==> src/rtl/rc4_pkg.sv <==
// Shared types and constants for the RC4 decrypt stage: FSM state encoding,
// default message length and the accepted plaintext character set.
package rc4_pkg;

    localparam int MSG_LEN_DEFAULT = 32;

    localparam logic [7:0] CHAR_LO = 8'h61;
    localparam logic [7:0] CHAR_HI = 8'h7A;
    localparam logic [7:0] CHAR_SP = 8'h20;

    typedef enum logic [3:0] {
        IDLE     = 4'd0,
        RD_SI    = 4'd1,
        WAIT_SI  = 4'd2,
        LATCH_SI = 4'd3,
        RD_SJ    = 4'd4,
        WAIT_SJ  = 4'd5,
        LATCH_SJ = 4'd6,
        WR_SI    = 4'd7,
        WR_SJ    = 4'd8,
        RD_F     = 4'd9,
        WAIT_F   = 4'd10,
        OUT      = 4'd11,
        DONE     = 4'd12
    } rc4_state_e;

    // Lower-case letter or space: the only bytes a correct key can produce.
    function automatic logic is_text_char(input logic [7:0] c);
        return ((c >= CHAR_LO) && (c <= CHAR_HI)) || (c == CHAR_SP);
    endfunction

endpackage

==> src/rtl/rc4_decrypt_fsm_if.sv <==
// Control handshake plus S-RAM, ciphertext ROM and plaintext RAM ports of the
// RC4 decrypt stage; master is the FSM, slave is the surrounding memories/controller.
interface rc4_decrypt_fsm_if #(
    parameter int MSG_AW = 5
);
    logic              start;
    logic              busy;
    logic              done;
    logic              key_invalid;
    logic [7:0]        s_addr;
    logic [7:0]        s_wdata;
    logic              s_wren;
    logic [7:0]        s_q;
    logic [MSG_AW-1:0] rom_addr;
    logic [7:0]        rom_q;
    logic [MSG_AW-1:0] dout_addr;
    logic [7:0]        dout_data;
    logic              dout_wren;

    modport master (
        input  start, s_q, rom_q,
        output busy, done, key_invalid, s_addr, s_wdata, s_wren,
               rom_addr, dout_addr, dout_data, dout_wren
    );

    modport slave (
        output start, s_q, rom_q,
        input  busy, done, key_invalid, s_addr, s_wdata, s_wren,
               rom_addr, dout_addr, dout_data, dout_wren
    );
endinterface

==> src/rtl/rc4_char_check.sv <==
// Combinational plaintext screen: valid is high for 'a'..'z' and space.
module rc4_char_check
    import rc4_pkg::*;
(
    input  logic [7:0] data,
    output logic       valid
);
    assign valid = is_text_char(data);
endmodule

==> src/rtl/rc4_decrypt_fsm.sv <==
// RC4 PRGA: walks the shuffled S-box, XORs the keystream onto the ciphertext ROM
// and writes plaintext. Build option RC4_CHAR_CHECK_EN aborts on a non-text byte.
module rc4_decrypt_fsm
    import rc4_pkg::*;
#(
    parameter int MSG_LEN = MSG_LEN_DEFAULT,
    parameter int MSG_AW  = 5
) (
    input logic               clk,
    input logic               reset,
    rc4_decrypt_fsm_if.master bus
);
    localparam logic [MSG_AW-1:0] K_LAST = MSG_AW'(MSG_LEN - 1);
    localparam logic [MSG_AW-1:0] K_ONE  = MSG_AW'(32'd1);

    rc4_state_e        state_r, state_s;
    logic [7:0]        i_r, i_s, j_r, j_s, si_r, si_s, sj_r, sj_s;
    logic [MSG_AW-1:0] k_r, k_s;
    logic              key_invalid_r, key_invalid_s;

    logic [7:0]        s_addr_r, s_addr_s, s_wdata_r, s_wdata_s;
    logic              s_wren_r, s_wren_s;
    logic [MSG_AW-1:0] rom_addr_r, rom_addr_s, dout_addr_r, dout_addr_s;
    logic [7:0]        dout_data_r, dout_data_s;
    logic              dout_wren_r, dout_wren_s, busy_r, busy_s, done_r, done_s;

`ifdef RC4_CHAR_CHECK_EN
    logic char_ok_s;

    rc4_char_check u_char_check (
        .data  (dout_data_r),
        .valid (char_ok_s)
    );
`endif

    // Next state and working registers (i, j, k, S[i], S[j]).
    always_comb begin
        state_s       = state_r;
        i_s           = i_r;
        j_s           = j_r;
        k_s           = k_r;
        si_s          = si_r;
        sj_s          = sj_r;
        key_invalid_s = key_invalid_r;
        case (state_r)
            IDLE: begin
                if (bus.start) begin
                    state_s       = RD_SI;
                    i_s           = 8'd1;
                    j_s           = 8'd0;
                    k_s           = {MSG_AW{1'b0}};
                    key_invalid_s = 1'b0;
                end else begin
                    state_s = IDLE;
                end
            end
            RD_SI:    state_s = WAIT_SI;
            WAIT_SI:  state_s = LATCH_SI;
            LATCH_SI: begin
                si_s    = bus.s_q;
                j_s     = j_r + bus.s_q;
                state_s = RD_SJ;
            end
            RD_SJ:    state_s = WAIT_SJ;
            WAIT_SJ:  state_s = LATCH_SJ;
            LATCH_SJ: begin
                sj_s    = bus.s_q;
                state_s = WR_SI;
            end
            WR_SI:    state_s = WR_SJ;
            WR_SJ:    state_s = RD_F;
            RD_F:     state_s = WAIT_F;
            WAIT_F:   state_s = OUT;
            OUT: begin
                k_s = k_r + K_ONE;
                i_s = i_r + 8'd1;
`ifdef RC4_CHAR_CHECK_EN
                if (!char_ok_s) begin
                    key_invalid_s = 1'b1;
                    state_s       = DONE;
                end else if (k_r == K_LAST) begin
                    state_s = DONE;
                end else begin
                    state_s = RD_SI;
                end
`else
                if (k_r == K_LAST) begin
                    state_s = DONE;
                end else begin
                    state_s = RD_SI;
                end
`endif
            end
            DONE: begin
                if (!bus.start) begin
                    state_s = IDLE;
                end else begin
                    state_s = DONE;
                end
            end
            default:  state_s = IDLE;
        endcase
    end

    // Output values for the state being entered, so each one is held throughout that state.
    always_comb begin
        s_addr_s    = s_addr_r;
        s_wdata_s   = s_wdata_r;
        s_wren_s    = 1'b0;
        rom_addr_s  = k_s;
        dout_addr_s = dout_addr_r;
        dout_data_s = dout_data_r;
        dout_wren_s = 1'b0;
        case (state_s)
            RD_SI:  s_addr_s = i_s;
            RD_SJ:  s_addr_s = j_s;
            WR_SI: begin
                s_addr_s  = i_s;
                s_wdata_s = sj_s;
                s_wren_s  = 1'b1;
            end
            WR_SJ: begin
                s_addr_s  = j_s;
                s_wdata_s = si_s;
                s_wren_s  = 1'b1;
            end
            RD_F:   s_addr_s = si_s + sj_s;
            OUT: begin
                dout_addr_s = k_s;
                dout_data_s = bus.s_q ^ bus.rom_q;
                dout_wren_s = 1'b1;
            end
            default: s_wren_s = 1'b0;
        endcase
        busy_s = (state_s != IDLE) && (state_s != DONE);
        done_s = (state_s == DONE);
    end

    // State, working and output registers with synchronous reset.
    always_ff @(posedge clk) begin
        if (reset) begin
            state_r       <= IDLE;
            i_r           <= 8'd0;
            j_r           <= 8'd0;
            k_r           <= {MSG_AW{1'b0}};
            si_r          <= 8'd0;
            sj_r          <= 8'd0;
            key_invalid_r <= 1'b0;
            s_addr_r      <= 8'd0;
            s_wdata_r     <= 8'd0;
            s_wren_r      <= 1'b0;
            rom_addr_r    <= {MSG_AW{1'b0}};
            dout_addr_r   <= {MSG_AW{1'b0}};
            dout_data_r   <= 8'd0;
            dout_wren_r   <= 1'b0;
            busy_r        <= 1'b0;
            done_r        <= 1'b0;
        end else begin
            state_r       <= state_s;
            i_r           <= i_s;
            j_r           <= j_s;
            k_r           <= k_s;
            si_r          <= si_s;
            sj_r          <= sj_s;
            key_invalid_r <= key_invalid_s;
            s_addr_r      <= s_addr_s;
            s_wdata_r     <= s_wdata_s;
            s_wren_r      <= s_wren_s;
            rom_addr_r    <= rom_addr_s;
            dout_addr_r   <= dout_addr_s;
            dout_data_r   <= dout_data_s;
            dout_wren_r   <= dout_wren_s;
            busy_r        <= busy_s;
            done_r        <= done_s;
        end
    end

    assign bus.busy        = busy_r;
    assign bus.done        = done_r;
    assign bus.key_invalid = key_invalid_r;
    assign bus.s_addr      = s_addr_r;
    assign bus.s_wdata     = s_wdata_r;
    assign bus.s_wren      = s_wren_r;
    assign bus.rom_addr    = rom_addr_r;
    assign bus.dout_addr   = dout_addr_r;
    assign bus.dout_data   = dout_data_r;
    assign bus.dout_wren   = dout_wren_r;

endmodule

==> src/flat_wrapper.sv <==
// flat-port wrapper written by rule: the top's interface ports become plain ports
module rc4_decrypt_fsm_flat import rc4_pkg::*;
#(
    parameter int MSG_LEN = MSG_LEN_DEFAULT,
    parameter int MSG_AW  = 5
)
  (clk, reset, bus_start, bus_s_q, bus_rom_q, bus_busy, bus_done, bus_key_invalid, bus_s_addr, bus_s_wdata, bus_s_wren, bus_rom_addr, bus_dout_addr, bus_dout_data, bus_dout_wren);
  rc4_decrypt_fsm_if #(.MSG_AW(MSG_AW)) bus_i ();
  input logic clk;
  input logic reset;
  input wire logic [$bits(bus_i.start)-1:0] bus_start;
  input wire logic [$bits(bus_i.s_q)-1:0] bus_s_q;
  input wire logic [$bits(bus_i.rom_q)-1:0] bus_rom_q;
  output wire logic [$bits(bus_i.busy)-1:0] bus_busy;
  output wire logic [$bits(bus_i.done)-1:0] bus_done;
  output wire logic [$bits(bus_i.key_invalid)-1:0] bus_key_invalid;
  output wire logic [$bits(bus_i.s_addr)-1:0] bus_s_addr;
  output wire logic [$bits(bus_i.s_wdata)-1:0] bus_s_wdata;
  output wire logic [$bits(bus_i.s_wren)-1:0] bus_s_wren;
  output wire logic [$bits(bus_i.rom_addr)-1:0] bus_rom_addr;
  output wire logic [$bits(bus_i.dout_addr)-1:0] bus_dout_addr;
  output wire logic [$bits(bus_i.dout_data)-1:0] bus_dout_data;
  output wire logic [$bits(bus_i.dout_wren)-1:0] bus_dout_wren;
  assign bus_i.start = bus_start;
  assign bus_i.s_q = bus_s_q;
  assign bus_i.rom_q = bus_rom_q;
  assign bus_busy = bus_i.busy;
  assign bus_done = bus_i.done;
  assign bus_key_invalid = bus_i.key_invalid;
  assign bus_s_addr = bus_i.s_addr;
  assign bus_s_wdata = bus_i.s_wdata;
  assign bus_s_wren = bus_i.s_wren;
  assign bus_rom_addr = bus_i.rom_addr;
  assign bus_dout_addr = bus_i.dout_addr;
  assign bus_dout_data = bus_i.dout_data;
  assign bus_dout_wren = bus_i.dout_wren;
  rc4_decrypt_fsm #(.MSG_LEN(MSG_LEN), .MSG_AW(MSG_AW)) u_core (.clk(clk), .reset(reset), .bus(bus_i));
endmodule
==> config.mk <==
export PLATFORM = asap7
export DESIGN_NAME = rc4_decrypt_fsm_flat
export DESIGN_NICKNAME = d
export VERILOG_FILES = /design/src/rtl/rc4_pkg.sv /design/src/rtl/rc4_decrypt_fsm_if.sv /design/src/rtl/rc4_char_check.sv /design/src/rtl/rc4_decrypt_fsm.sv /design/src/flat_wrapper.sv
export SDC_FILE = /design/constraint.sdc
export NUM_CORES = 1
export LEC_CHECK = 0
export ABC_AREA = 1
export BUFFER_PORTS_ARGS = -buffer_cell BUFx2_ASAP7_75t_R
export CAP_MARGIN = 40
export CORE_MARGIN = 3
export CORE_UTILIZATION = 60
export CORNER = BC
export DETAILED_ROUTE_END_ITERATION = 16
export PLACE_DENSITY_LB_ADDON = 0.15
export SYNTH_ARGS = -nofsm -noshare
export SYNTH_HDL_FRONTEND = slang
export SYNTH_SLANG_ARGS = --single-unit
==> constraint.sdc <==
# times in ps, capacitances in fF
create_clock -name clk -period 352 [get_ports clk]
set_input_delay 35.2 -clock clk [delete_from_list [all_inputs] [get_ports clk]]
set_output_delay 35.2 -clock clk [all_outputs]
set_load 5 [all_outputs]
==> run summary, run 1 <==
After layout, the worst setup slack is 51.3 ps. The clock reaches the later pin of the worst-skew pair after 47 ps. For this run, the post-layout net count is 654.

Summing the sequential cell areas from Yosys gives 31.4% of the chip area. The pre-antenna-repair detailed-routing pass consisted of 4 iterations. The first global-routing pass estimated 2310 um of wire. The total global routing track utilization was 6.30%; the fill cell total of the finished layout was 627.

The signal on the critical path passes through NOR2x1 -> AND2x6 -> INVx2 -> NOR2x1 -> OAI21x1 -> INVx1 -> AOI21x1 -> NAND2x1 -> NOR2x1 -> NOR3x1 -> AOI21x1. The number of port buffers came out at 56. The run gives 25.5% as the combinational cell fraction of total power. For this design, the slowest cell found on the critical path is DFFHQNx1_ASAP7_75t_R. Commonest non-fill, non-tap cell in the layout: INVx1_ASAP7_75t_R.

The largest delay contributor family on the critical path was simple AND/OR/NAND/NOR gates. The run finished with clean final reports. From bottom edge to top edge, the die measures 16.7 um.

Setup repair after global routing left no endpoint under its margin. The flip-flop and latch count after synthesis came out at 74. The run gives 0 as the hold violation total from the final report. The number of H-tree branching levels came out at 3.

The tools report the element type at the critical path start as a register. Each instance of the synthesized netlist takes up on average 0.118 um2. The largest stage delay on the critical path came out at 60 ps. The detail-routed net length per standard cell is 2.01 um.

The largest net degree at the start of global routing was 32; the area overhead of the layout relative to synthesis was 10.1%. Internal power component: 0.558 mW. The M4 track demand over resource in global routing is 2.16%. The required arrival time at the worst endpoint was 391 ps. The tools report the aggregate global routing overflow as 0. Counting along the longest clock path gives a buffer depth of 2. Endpoint class of the critical path: a register. Dividing the final minimum period by the clock period gives 85.4%. Synthesis produced a netlist with a net count of 604. The run gives 279 um2 as the die area.

By startpoint and endpoint, the worst setup path is classified as reg2reg. The I/O pin count is 58, and the number of global-route vias before repair is 4498. The final-layout setup total negative slack was 0 ps; the count of hold-fix buffers inserted at cts was 0.

The logs give 0.569 for the routability-driven placement congestion ratio and 39 for the number of distinct library cell variants in the gate-level netlist after synthesis. The M2 usage is 13.8%. The layer flagged by global routing as most heavily used is M2.

The power density relative to cell area works out to 10900 mW/mm2. Data on the critical path arrives at its endpoint at 340 ps. OpenSTA, run right after detailed placement, puts the worst setup slack at 53.8 ps. The detail route stage leaves a number of antenna-violating nets equal to 0. The async set-or-reset flop fraction in the synthesized netlist was 0%; the clock transition at the register clock pins on the worst setup and hold paths after CTS was 18 ps.

The analysis attributes to net switching a power of 0.266 mW. For this run, design rule violations remaining after detail routing come to 0. The top cell types in the final layout, fill and taps aside, are INVx1_ASAP7_75t_R (97), NAND2x1_ASAP7_75t_R (81), DFFHQNx1_ASAP7_75t_R (74).

The tools report the total wirelength of the detailed-routed design as 1440 um. The clock sink count was 74. The layout cell share with drive strength beyond 1 is 29.3%.

The logs give 50.2 nW for the total leakage power and 38 for the number of rows created at floorplan. In this run switching power makes up 32.2% of total power. Synthesis produced 583 cells. The repair_antennas step left the layout with diodes totalling 0.

Max-cap violations in this run came to 0. The logs give 9 for the number of buffers added by the clock tree synthesis step and 68.8 um2 for the netlist area before placement. The floorplan step defined a core boundary enclosing 109 um2.

Summing over every cut layer, the via total after detailed routing is 4845. The initial utilization of the core area, before any placement, comes to 63.0%. TritonCTS built the clock tree. After the first detailed-routing iteration, the DRC count stood at 69. Global routing consumed, on the M3 layer, 12.5% of the routing resources. The logs give 5830 uV for the peak ir drop on the vdd network and 2.72 ps for the largest clock skew in the final design.

The time the worst path needs with I/O delays and setup came out at 301 ps. The critical path contains buffers and inverters numbering 2 combined. Sequential cells account for 43.1% of the total power. Measured against its own limit, the worst slew margin works out to 62.4%. In this run the worst path has a maximum fanout of 15.

The via density per instance was 6.79; the total of warnings raised by yosys was 1. The number of gates resized after CTS was 0. Setup violations remaining at the end of the flow were counted as 0. The tools report the HPWL after detailed placement as 1180 um. The logs give 0 for the setup fix buffers added after clock tree synthesis and 3.33 GHz for the maximum clock frequency.

The path category of the worst min-delay check is in2reg. The root buffer cell chosen for the clock tree is BUFx4_ASAP7_75t_R. At the pin with the least slew margin, the transition time is 120 ps. For this run, the leading register cell type out of synthesis is DFFHQNx1_ASAP7_75t_R.

For the clock group share of total power, the log shows 31.5%. Measured along the x axis, the die boundary spans 16.7 um. The number of max-slew violations in the final report was 0. Most frequent cell on the critical path: NOR2x1_ASAP7_75t_R.
## power by group through the flow
stage	Combinational [mW]	Clock [mW]	Sequential [mW]
floorplan	0.185	0	0.362
global placement	0.209	0	0.367
detailed placement	0.210	0	0.368
CTS	0.211	0.260	0.355
global route	0.220	0.269	0.356
finish	0.210	0.259	0.355
## final timing paths
check	from	endpoint	slack, ps	depth (start not counted)
max	u_core.state_r[3]	u_core.bus.s_addr[5]	51	11
min	bus_s_q[2]	u_core.bus.s_wdata[2]	25	3
max reg2reg	u_core.state_r[3]	u_core.bus.s_addr[5]	51	11
min reg2reg	u_core.bus.s_addr[0]	u_core.bus.s_addr[0]	43	1
## kinds of logic after synthesis
| family | after synthesis | share of synthesized area [%] |
|---|---|---|
| other | 1 | 0.0636 |
| and+or+nand+nor | 201 | 27.5 |
| DFF | 74 | 31.4 |
| AOI/OAI and AO/OA | 154 | 24.9 |
| adders and majority gates | 2 | 0.594 |
| buffers and inverters | 124 | 9.33 |
| xor gates and xnor gates | 27 | 6.30 |
## tightest hold or removal path, stage by stage
cell and delay (ps):
BUFx2_ASAP7_75t_R 15, AO32x1_ASAP7_75t_R 18, OA21x2_ASAP7_75t_R 16
## through the flow
step                      area, um2  util [%]  cells  power, mW  hold WS, ps
after floorplan                68.8         -    583      0.547         40.5
after global placement         73.6      67.5    698      0.576         42.8
after detailed placement       73.6      67.5    698      0.577         42.2
after CTS                      75.7      69.4    714      0.826         24.1
after global routing           75.7      69.4    714      0.845         23.8
final                          75.7      69.4    714      0.824         25.0
## final cells by class
class                           instances  area, um2  share of cell area [%]
Tap cell                               76       2.22                    2.93
Timing Repair Buffer                   59       4.34                    5.74
Sequential cell                        74       21.6                    28.5
Inverter                              104       4.72                    6.24
Multi-Input combinational cell        384       40.7                    53.8
Clock inverter                          2      0.146                   0.193
Tie cell                                1     0.0437                  0.0578
Clock buffer                           14       1.94                    2.56
## per-layer routing
| layer | vias up | part of all wire [%] | wire length (um) |
|---|---|---|---|
| M7 | - | 0 | 0 |
| M6 | 0 | 0 | 0 |
| M5 | 0 | 4.0 | 58 |
| M4 | 44 | 11 | 161 |
| M3 | 269 | 48 | 690 |
| M2 | 2591 | 37 | 528 |
| M1 | 1941 | - | - |
## registers in the layout, indices dropped and copies added (netlist names)
name and cells:
u_core.bus.dout_data 8, u_core.j_r 8, u_core.state_r 4, u_core.bus.dout_wren 1, u_core.bus.dout_addr 5, u_core.bus.done 1
u_core.bus.busy 1, u_core.bus.s_wdata 8, u_core.sj_r 8, u_core.i_r 8, u_core.bus.rom_addr 5, u_core.bus.s_wren 1
u_core.bus.s_addr 8, u_core.si_r 8
## cells in the mapped netlist (2+ instances only)
master                count  area [um2]
BUFx2_ASAP7_75t_R        15        1.09
AND2x2_ASAP7_75t_R       28        2.45
OR2x2_ASAP7_75t_R         3       0.262
XOR2x2_ASAP7_75t_R       20        3.21
NOR2x2_ASAP7_75t_R        5       0.729
OA211x2_ASAP7_75t_R       4       0.467
INVx1_ASAP7_75t_R        97        4.24
XNOR2x2_ASAP7_75t_R       7        1.12
AO32x1_ASAP7_75t_R       13        1.52
NAND3x1_ASAP7_75t_R       7        1.12
AND4x1_ASAP7_75t_R        2       0.204
NOR2x1_ASAP7_75t_R       59        5.16
OAI21x1_ASAP7_75t_R      29        3.38
AND3x1_ASAP7_75t_R        8       0.700
NAND2x1_ASAP7_75t_R      81        7.09
DFFHQNx1_ASAP7_75t_R     74        21.6
AOI21x1_ASAP7_75t_R      37        4.32
NOR3x1_ASAP7_75t_R        2       0.321
NAND2x2_ASAP7_75t_R       3       0.437
FAx1_ASAP7_75t_R          2       0.408
BUFx6f_ASAP7_75t_R        2       0.292
AO21x1_ASAP7_75t_R       28        2.45
OA21x2_ASAP7_75t_R       30        3.06
AOI22x1_ASAP7_75t_R       6       0.875
INVx2_ASAP7_75t_R         5       0.292
OAI22x1_ASAP7_75t_R       2       0.292
AO21x2_ASAP7_75t_R        2       0.204
(Power assumes the default switching activity.)
==> inputs of run 2 (changes only) <==
--- a/config.mk
+++ b/config.mk
@@ -12,7 +12,7 @@
 export CORE_UTILIZATION = 60
 export CORNER = BC
 export DETAILED_ROUTE_END_ITERATION = 16
-export PLACE_DENSITY_LB_ADDON = 0.15
+export PLACE_DENSITY = 0.91
 export SYNTH_ARGS = -nofsm -noshare
 export SYNTH_HDL_FRONTEND = slang
 export SYNTH_SLANG_ARGS = --single-unit
==> run summary, run 2 (synthesis gave the netlist of run 1 again) <==
The latest clock arrival within the worst-skew pair is 47 ps (about the same). The library cells used most frequently in the layout, excluding fill and tap cells, are INVx1_ASAP7_75t_R (97), NAND2x1_ASAP7_75t_R (81), DFFHQNx1_ASAP7_75t_R (74). The number of design rule violations left after detail routing was 0 (unchanged); the total length of routed M3 wires was 712 um (+3.2%). The fraction of the cycle the final worst path needs was 85.2% (-0.20 points); the total global routing track utilization was 6.20% (-0.10 points). For the via count, the log shows 4927 (+1.7%). The tools report the detailed-routed wire length on M4 as 155 um (-3.7%).

The power density relative to cell area is 10700 mW/mm2 (-1.6%). The run gives 1200 um (+1.9%) as the HPWL after detailed placement. The number of rows created at floorplan was 38 (unchanged).

The internal power component is 0.553 mW (-0.97%). Setup repair after global routing left no endpoint under its margin. The run gives 0 (unchanged) as the aggregate global routing overflow.

The via density per instance is 6.91 (+1.8%). The logs give 0 (unchanged) for the count of instances resized after the clock tree is built and 0 (unchanged) for the hold violation total from the final report. The worst setup path is launched from a register. The number of port buffers is 56 (unchanged). The measured slew at the worst slew-check pin was 96.2 ps (-24.2 ps). The time the worst path needs with I/O delays and setup was 300 ps (-0.690 ps); the maximum clock frequency was 3.33 GHz (+0.23%). The logs give 44.0% (+0.9 points) for the sequential share of power and 58 (unchanged) for the I/O pin count. The flow ran to the end, and the final reports show no timing, DRC or antenna violations. The clock group share of total power was 30.1% (-1.4 points). The normalized max-slew margin was 69.9% (+7.6 points); the combinational cell fraction of total power was 25.9% (+0.4 points). Switching fraction of total power: 31.7% (-0.57 points). The routed length on M2 came out at 501 um (-5.1%). The height of the chip was 16.7 um (unchanged). CTS placed an instance of BUFx4_ASAP7_75t_R at the clock tree root. The net total in the final layout is 654 (unchanged). The tools report the placeable core region as 109 um2 (unchanged). The largest clock skew in the final design is 2.45 ps (-0.272 ps), and the clock transition at the register clock pins on the worst setup and hold paths after CTS is 17 ps (about the same). The run gives 0 (unchanged) as the number of max-capacitance violations reported.

The logs give 391 ps (about the same) for the required arrival time at the worst endpoint and 0 (unchanged) for the count of hold-fix buffers inserted at cts. The count of inserted antenna diode cells came out at 0 (unchanged). Compared with the post-synthesis result, the final layout area differs by 9.88%. The number of nets with antenna violations after routing is 0 (unchanged), and the clock sink count is 74 (unchanged).

The commonest non-fill, non-tap cell in the layout is INVx1_ASAP7_75t_R. The number of global-route vias before repair was 4608 (+2.4%); the largest buffer count on any clock path was 2 (unchanged). The logs give 0 (unchanged) for the number of max-slew violations in the final report and 279 um2 (unchanged) for the die area.

The detail-routed net length per standard cell works out to 2.02 um (+0.49%). For the tightest hold margin, the log shows 24.7 ps (-0.301 ps). The run gives 1440 um (+0.35%) as the total wirelength of the detailed-routed design.

The logs give 0.580 (+1.9%) for the routability-driven placement congestion ratio and 9 (unchanged) for the number of buffers added by the clock tree synthesis step. STA classifies the critical path endpoint as a register. The final-layout setup total negative slack is 0 ps (unchanged), and the global-route wire length before repair is 2260 um (-1.9%). The tools report the largest net degree at the start of global routing as 32 (unchanged). The critical setup path kind is reg2reg. TritonCTS built the clock tree. The initial core utilization is 63.0% (unchanged).

The layout cell share with drive strength beyond 1 was 29.2% (-0.11 points); the setup fix buffers added after clock tree synthesis was 0 (unchanged). The tools report the initial detailed-routing violation count as 130 (+88%). The width of the chip was 16.7 um (unchanged); the first-pass iteration count of the detailed router was 3 (-1). The tools report the total leakage power as 50.0 nW (-0.28%). The run gives 0.256 mW (-3.5%) as the power spent charging and discharging nets.

Final number of setup-violating endpoints: 0 (unchanged). For the data arrival time of the critical path, the log shows 339 ps (about the same). The run gives 69.2% (-0.15 points) as the utilization after layout.

The peak ir drop on the vdd network came out at 4360 uV (-25%). The worst hold path belongs to the class in2reg. For the number of H-tree branching levels, the log shows 3 (unchanged). The biggest fanout along the worst timing path works out to 8 (-7).
[run 2: changes by cell type in the layout (fill, tap and decap cells not counted)]
| cell | change |
|---|---|
| BUFx12_ASAP7_75t_R | +2 |
| INVx3_ASAP7_75t_R | -2 |
| BUFx2_ASAP7_75t_R | +1 |
| BUFx24_ASAP7_75t_R | -1 |
| BUFx4f_ASAP7_75t_R | -1 |
[run 2: final cells by class]
| cell class | count | area, um2 |
|---|---|---|
| clock buffer | 15 | 1.92 |
| fill | 524 | 33.6 |
| tap | 76 | 2.22 |
| inverter | 104 | 4.72 |
| multi-input combinational | 384 | 40.7 |
| tie | 1 | 0.0437 |
| timing repair buffer | 59 | 4.34 |
| sequential | 74 | 21.6 |
[run 2: path summary, 6_finish.rpt]
path	start	endpoint	slack (ps)	depth (start not counted)
worst max register to register	u_core.state_r[0]	u_core.bus.s_addr[5]	52	11
worst min register to register	u_core.bus.s_addr[0]	u_core.bus.s_addr[0]	44	1
worst max-delay path	u_core.state_r[0]	u_core.bus.s_addr[5]	52	11
worst min-delay path	bus_s_q[2]	u_core.bus.s_wdata[2]	25	3
[run 2: critical path, cell delays in order (launching register included)]
cell,delay [ps]
DFFHQNx1_ASAP7_75t_R,65
NOR2x2_ASAP7_75t_R,32
NAND2x1_ASAP7_75t_R,32
BUFx3_ASAP7_75t_R,27
NAND2x1_ASAP7_75t_R,9
NAND2x1_ASAP7_75t_R,18
XNOR2x2_ASAP7_75t_R,28
NOR2x1_ASAP7_75t_R,17
NAND2x1_ASAP7_75t_R,18
AND3x1_ASAP7_75t_R,22
OAI21x1_ASAP7_75t_R,9
AOI21x1_ASAP7_75t_R,10
[run 2: through the flow]
step / area, um2 / cells / setup slack (ps) / total power [mW]
floorplan: 68.8 / 583 / 85.6 / 0.547
global placement: 73.6 / 698 / 56.3 / 0.575
detailed placement: 73.6 / 698 / 54.3 / 0.578
CTS: 75.6 / 713 / 56.0 / 0.811
global route: 75.6 / 713 / 41.5 / 0.830
finish: 75.6 / 713 / 52.0 / 0.809
[run 2: per-layer routing]
metal,share of wire [%],global-route usage [%],vias to the layer above
M7,0,0,-
M6,0,0,0
M5,5.1,2.52,0
M4,11,1.87,44
M3,49,12.7,296
M2,35,12.8,2647
M1,-,-,1940
[run 2: power by group through the flow]
stage / registers, mW / clock network, mW / logic (mW)
after global placement: 0.367 / 0 / 0.208
final: 0.356 / 0.244 / 0.210
after floorplan: 0.362 / 0 / 0.185
after global routing: 0.356 / 0.255 / 0.219
after CTS: 0.356 / 0.245 / 0.211
after detailed placement: 0.368 / 0 / 0.210
==> inputs of run 3 (changes only) <==
--- a/config.mk
+++ b/config.mk
@@ -6,13 +6,14 @@
 export NUM_CORES = 1
 export LEC_CHECK = 0
 export ABC_AREA = 1
-export BUFFER_PORTS_ARGS = -buffer_cell BUFx2_ASAP7_75t_R
 export CAP_MARGIN = 40
 export CORE_MARGIN = 3
-export CORE_UTILIZATION = 60
+export CORE_UTILIZATION = 41
 export CORNER = BC
+export CTS_CLUSTER_SIZE = 30
 export DETAILED_ROUTE_END_ITERATION = 16
-export PLACE_DENSITY = 0.91
+export DONT_BUFFER_PORTS = 1
+export PLACE_DENSITY = 0.66
 export SYNTH_ARGS = -nofsm -noshare
 export SYNTH_HDL_FRONTEND = slang
 export SYNTH_SLANG_ARGS = --single-unit
==> run summary, run 3 (synthesis gave the netlist of run 1 again) <==
Post-place setup slack: 52.0 ps (-2.28 ps). The via density per instance came out at 6.83 (-1.1%). The element type at the critical path start is a register. The path depth of the worst reg2reg path works out to 11 (unchanged).

The tools report the via count as 4653 (-5.6%). The area overhead of the layout relative to synthesis is 6.70%, and the time the worst path needs with I/O delays and setup is 302 ps (+1.65 ps). The width of the chip was 19.0 um (+13%). The commonest non-fill, non-tap cell in the layout was INVx1_ASAP7_75t_R.

Fraction of the cycle the final worst path needs: 85.7% (+0.47 points). The height of the chip was 19.0 um (+13%); the largest buffer count on any clock path was 2 (unchanged). The biggest fanout along the worst timing path was 8 (unchanged); the power density relative to cell area was 11900 mW/mm2 (+11%).

The tools report the number of global-route vias before repair as 4350 (-5.6%). The measured slew at the worst slew-check pin was 139 ps (+42.4 ps); the die area was 359 um2 (+29%). The initial detailed-routing violation count came out at 74 (-43%). The clock transition at the register clock pins on the worst setup and hold paths after CTS came out at 22 ps (+5 ps). The latest clock arrival within the worst-skew pair was 50 ps (+3 ps). Setup repair after global routing left no endpoint under its margin. The logs give 0 (unchanged) for the number of max-capacitance violations reported and 0.875 mW (+8.1%) for the power consumption.

The tools report the largest net degree at the start of global routing as 44 (+38%). The layout cell share with drive strength beyond 1 is 23.2% (-6.0 points). The number of max-slew violations in the final report was 0 (unchanged).

The endpoint class of the critical path was a register. The tools report the number of H-tree branching levels as 3 (unchanged). The run gives 50.4 ps (-1.65 ps) as the final setup slack of the worst path. In this run the clock root is driven by a BUFx4_ASAP7_75t_R. For the fill cell total of the finished layout, the log shows 814 (+55%). The aggregate global routing overflow is 0 (unchanged).

The final-layout setup total negative slack was 0 ps (unchanged); the hold violation total from the final report was 0 (unchanged). The number of nets with antenna violations after routing came out at 0 (unchanged). I/O pin count: 58 (unchanged). The run gives 0 (unchanged) as the final number of setup-violating endpoints. The run gives 342 ps (+3 ps) as the data arrival time of the critical path.

The tools report the first-pass iteration count of the detailed router as 4 (+1). The logs give 1220 um (+1.7%) for the HPWL after detailed placement and 392 ps (+2 ps) for the required arrival time at the worst endpoint. The peak ir drop on the vdd network was 3320 uV (-24%); the global-route wire length before repair was 2360 um (+4.2%). The run finished with clean final reports. The total global routing track utilization is 5.16% (-1.0 points). The detail-routed net length per standard cell came out at 2.23 um (+10%). The path class of the tightest hold or removal check is in2reg. The maximum clock frequency was 3.32 GHz (-0.55%). The run gives 47 (+24%) as the number of rows created at floorplan. The tools report the net total in the final layout as 603 (-7.8%). The run gives 9 (unchanged) as the number of buffers added by the clock tree synthesis step.

The tools report the initial core utilization as 42.0% (-21 points). The library cells used most frequently in the layout, excluding fill and tap cells, are INVx1_ASAP7_75t_R (97), NAND2x1_ASAP7_75t_R (81), DFFHQNx1_ASAP7_75t_R (74). The largest clock skew in the final design came out at 3.84 ps (+1.39 ps).

The worst hold path depth is 2 (-1). TritonCTS built the clock tree. The tools report the normalized max-slew margin as 56.7% (-13 points). The logs give 1520 um (+5.1%) for the total wirelength of the detailed-routed design and 47.9 nW (-4.2%) for the total leakage power. The run gives 74 (unchanged) as the clock sink count. The count of inserted antenna diode cells is 0 (unchanged), and the number of design rule violations left after detail routing is 0 (unchanged). The number of port buffers is 0 (-100%), and the placeable core region is 164 um2 (+50%).

The count of instances resized after the clock tree is built is 0 (unchanged). The critical setup path kind is reg2reg. The tools report the routability-driven placement congestion ratio as 0.550 (-5.2%).
[run 3: cell types whose count changed in the layout (fill, tap and decap cells not counted), sizes merged]
cell     delta
BUF        -54
CKINVDC     +1
INV         +3
[run 3: path summary, 6_finish.rpt]
path	start	to	slack, ps
worst min-delay path	bus_s_q[0]	u_core.bus.s_wdata[0]	3
worst max-delay path	u_core.state_r[0]	u_core.bus.s_addr[5]	50
worst min register to register	u_core.bus.s_addr[0]	u_core.bus.s_addr[0]	43
worst max register to register	u_core.state_r[0]	u_core.bus.s_addr[5]	50
[run 3: metrics by stage]
step	hold slack (ps)	std cells	utilization (%)	instance area (um2)
floorplan	40.5	583	-	68.8
global placement	38.2	661	42.8	70.2
detailed placement	38.8	661	42.8	70.2
CTS	0.369	679	44.7	73.2
global route	0.669	681	44.8	73.4
finish	3.01	681	44.8	73.4
[run 3: timing repair]
item | CTS | global route
setup buffers | 0 | 0
hold endpoints to repair | 30 | 2
hold buffers | 2 | 2
[run 3: power breakdown]
group,internal (mW),switching (mW),leakage [nW]
clock,0.185,0.141,2.46
combinational,0.0663,0.128,33.3
sequential,0.341,0.0133,12.2
[run 3: metal layers]
layer,up-vias,global-route usage [%],wire length (um)
M7,-,0,0
M6,0,0,0
M5,0,1.76,69
M4,45,2.60,172
M3,260,9.64,692
M2,2509,11.2,581
M1,1839,-,-
[run 3: critical path, cell delays in order (launching register included)]
cell,delay (ps)
DFFHQNx1_ASAP7_75t_R,66
NOR2x2_ASAP7_75t_R,31
NAND2x1_ASAP7_75t_R,42
NAND2x1_ASAP7_75t_R,12
NAND2x1_ASAP7_75t_R,27
NOR2x1_ASAP7_75t_R,26
INVx1_ASAP7_75t_R,14
OAI21x1_ASAP7_75t_R,16
NAND2x1_ASAP7_75t_R,14
AND3x1_ASAP7_75t_R,21
OAI21x1_ASAP7_75t_R,8
AOI21x1_ASAP7_75t_R,10
[run 3: area by class of cell]
class | count | area (um2) | share of cell area (%)
Multi-Input combinational cell | 384 | 40.7 | 55.5
Sequential cell | 74 | 21.6 | 29.4
Inverter | 104 | 4.72 | 6.44
Tap cell | 94 | 2.74 | 3.74
Clock buffer | 12 | 2.23 | 3.04
Clock inverter | 4 | 0.685 | 0.934
Timing Repair Buffer | 8 | 0.642 | 0.874
Tie cell | 1 | 0.0437 | 0.0596
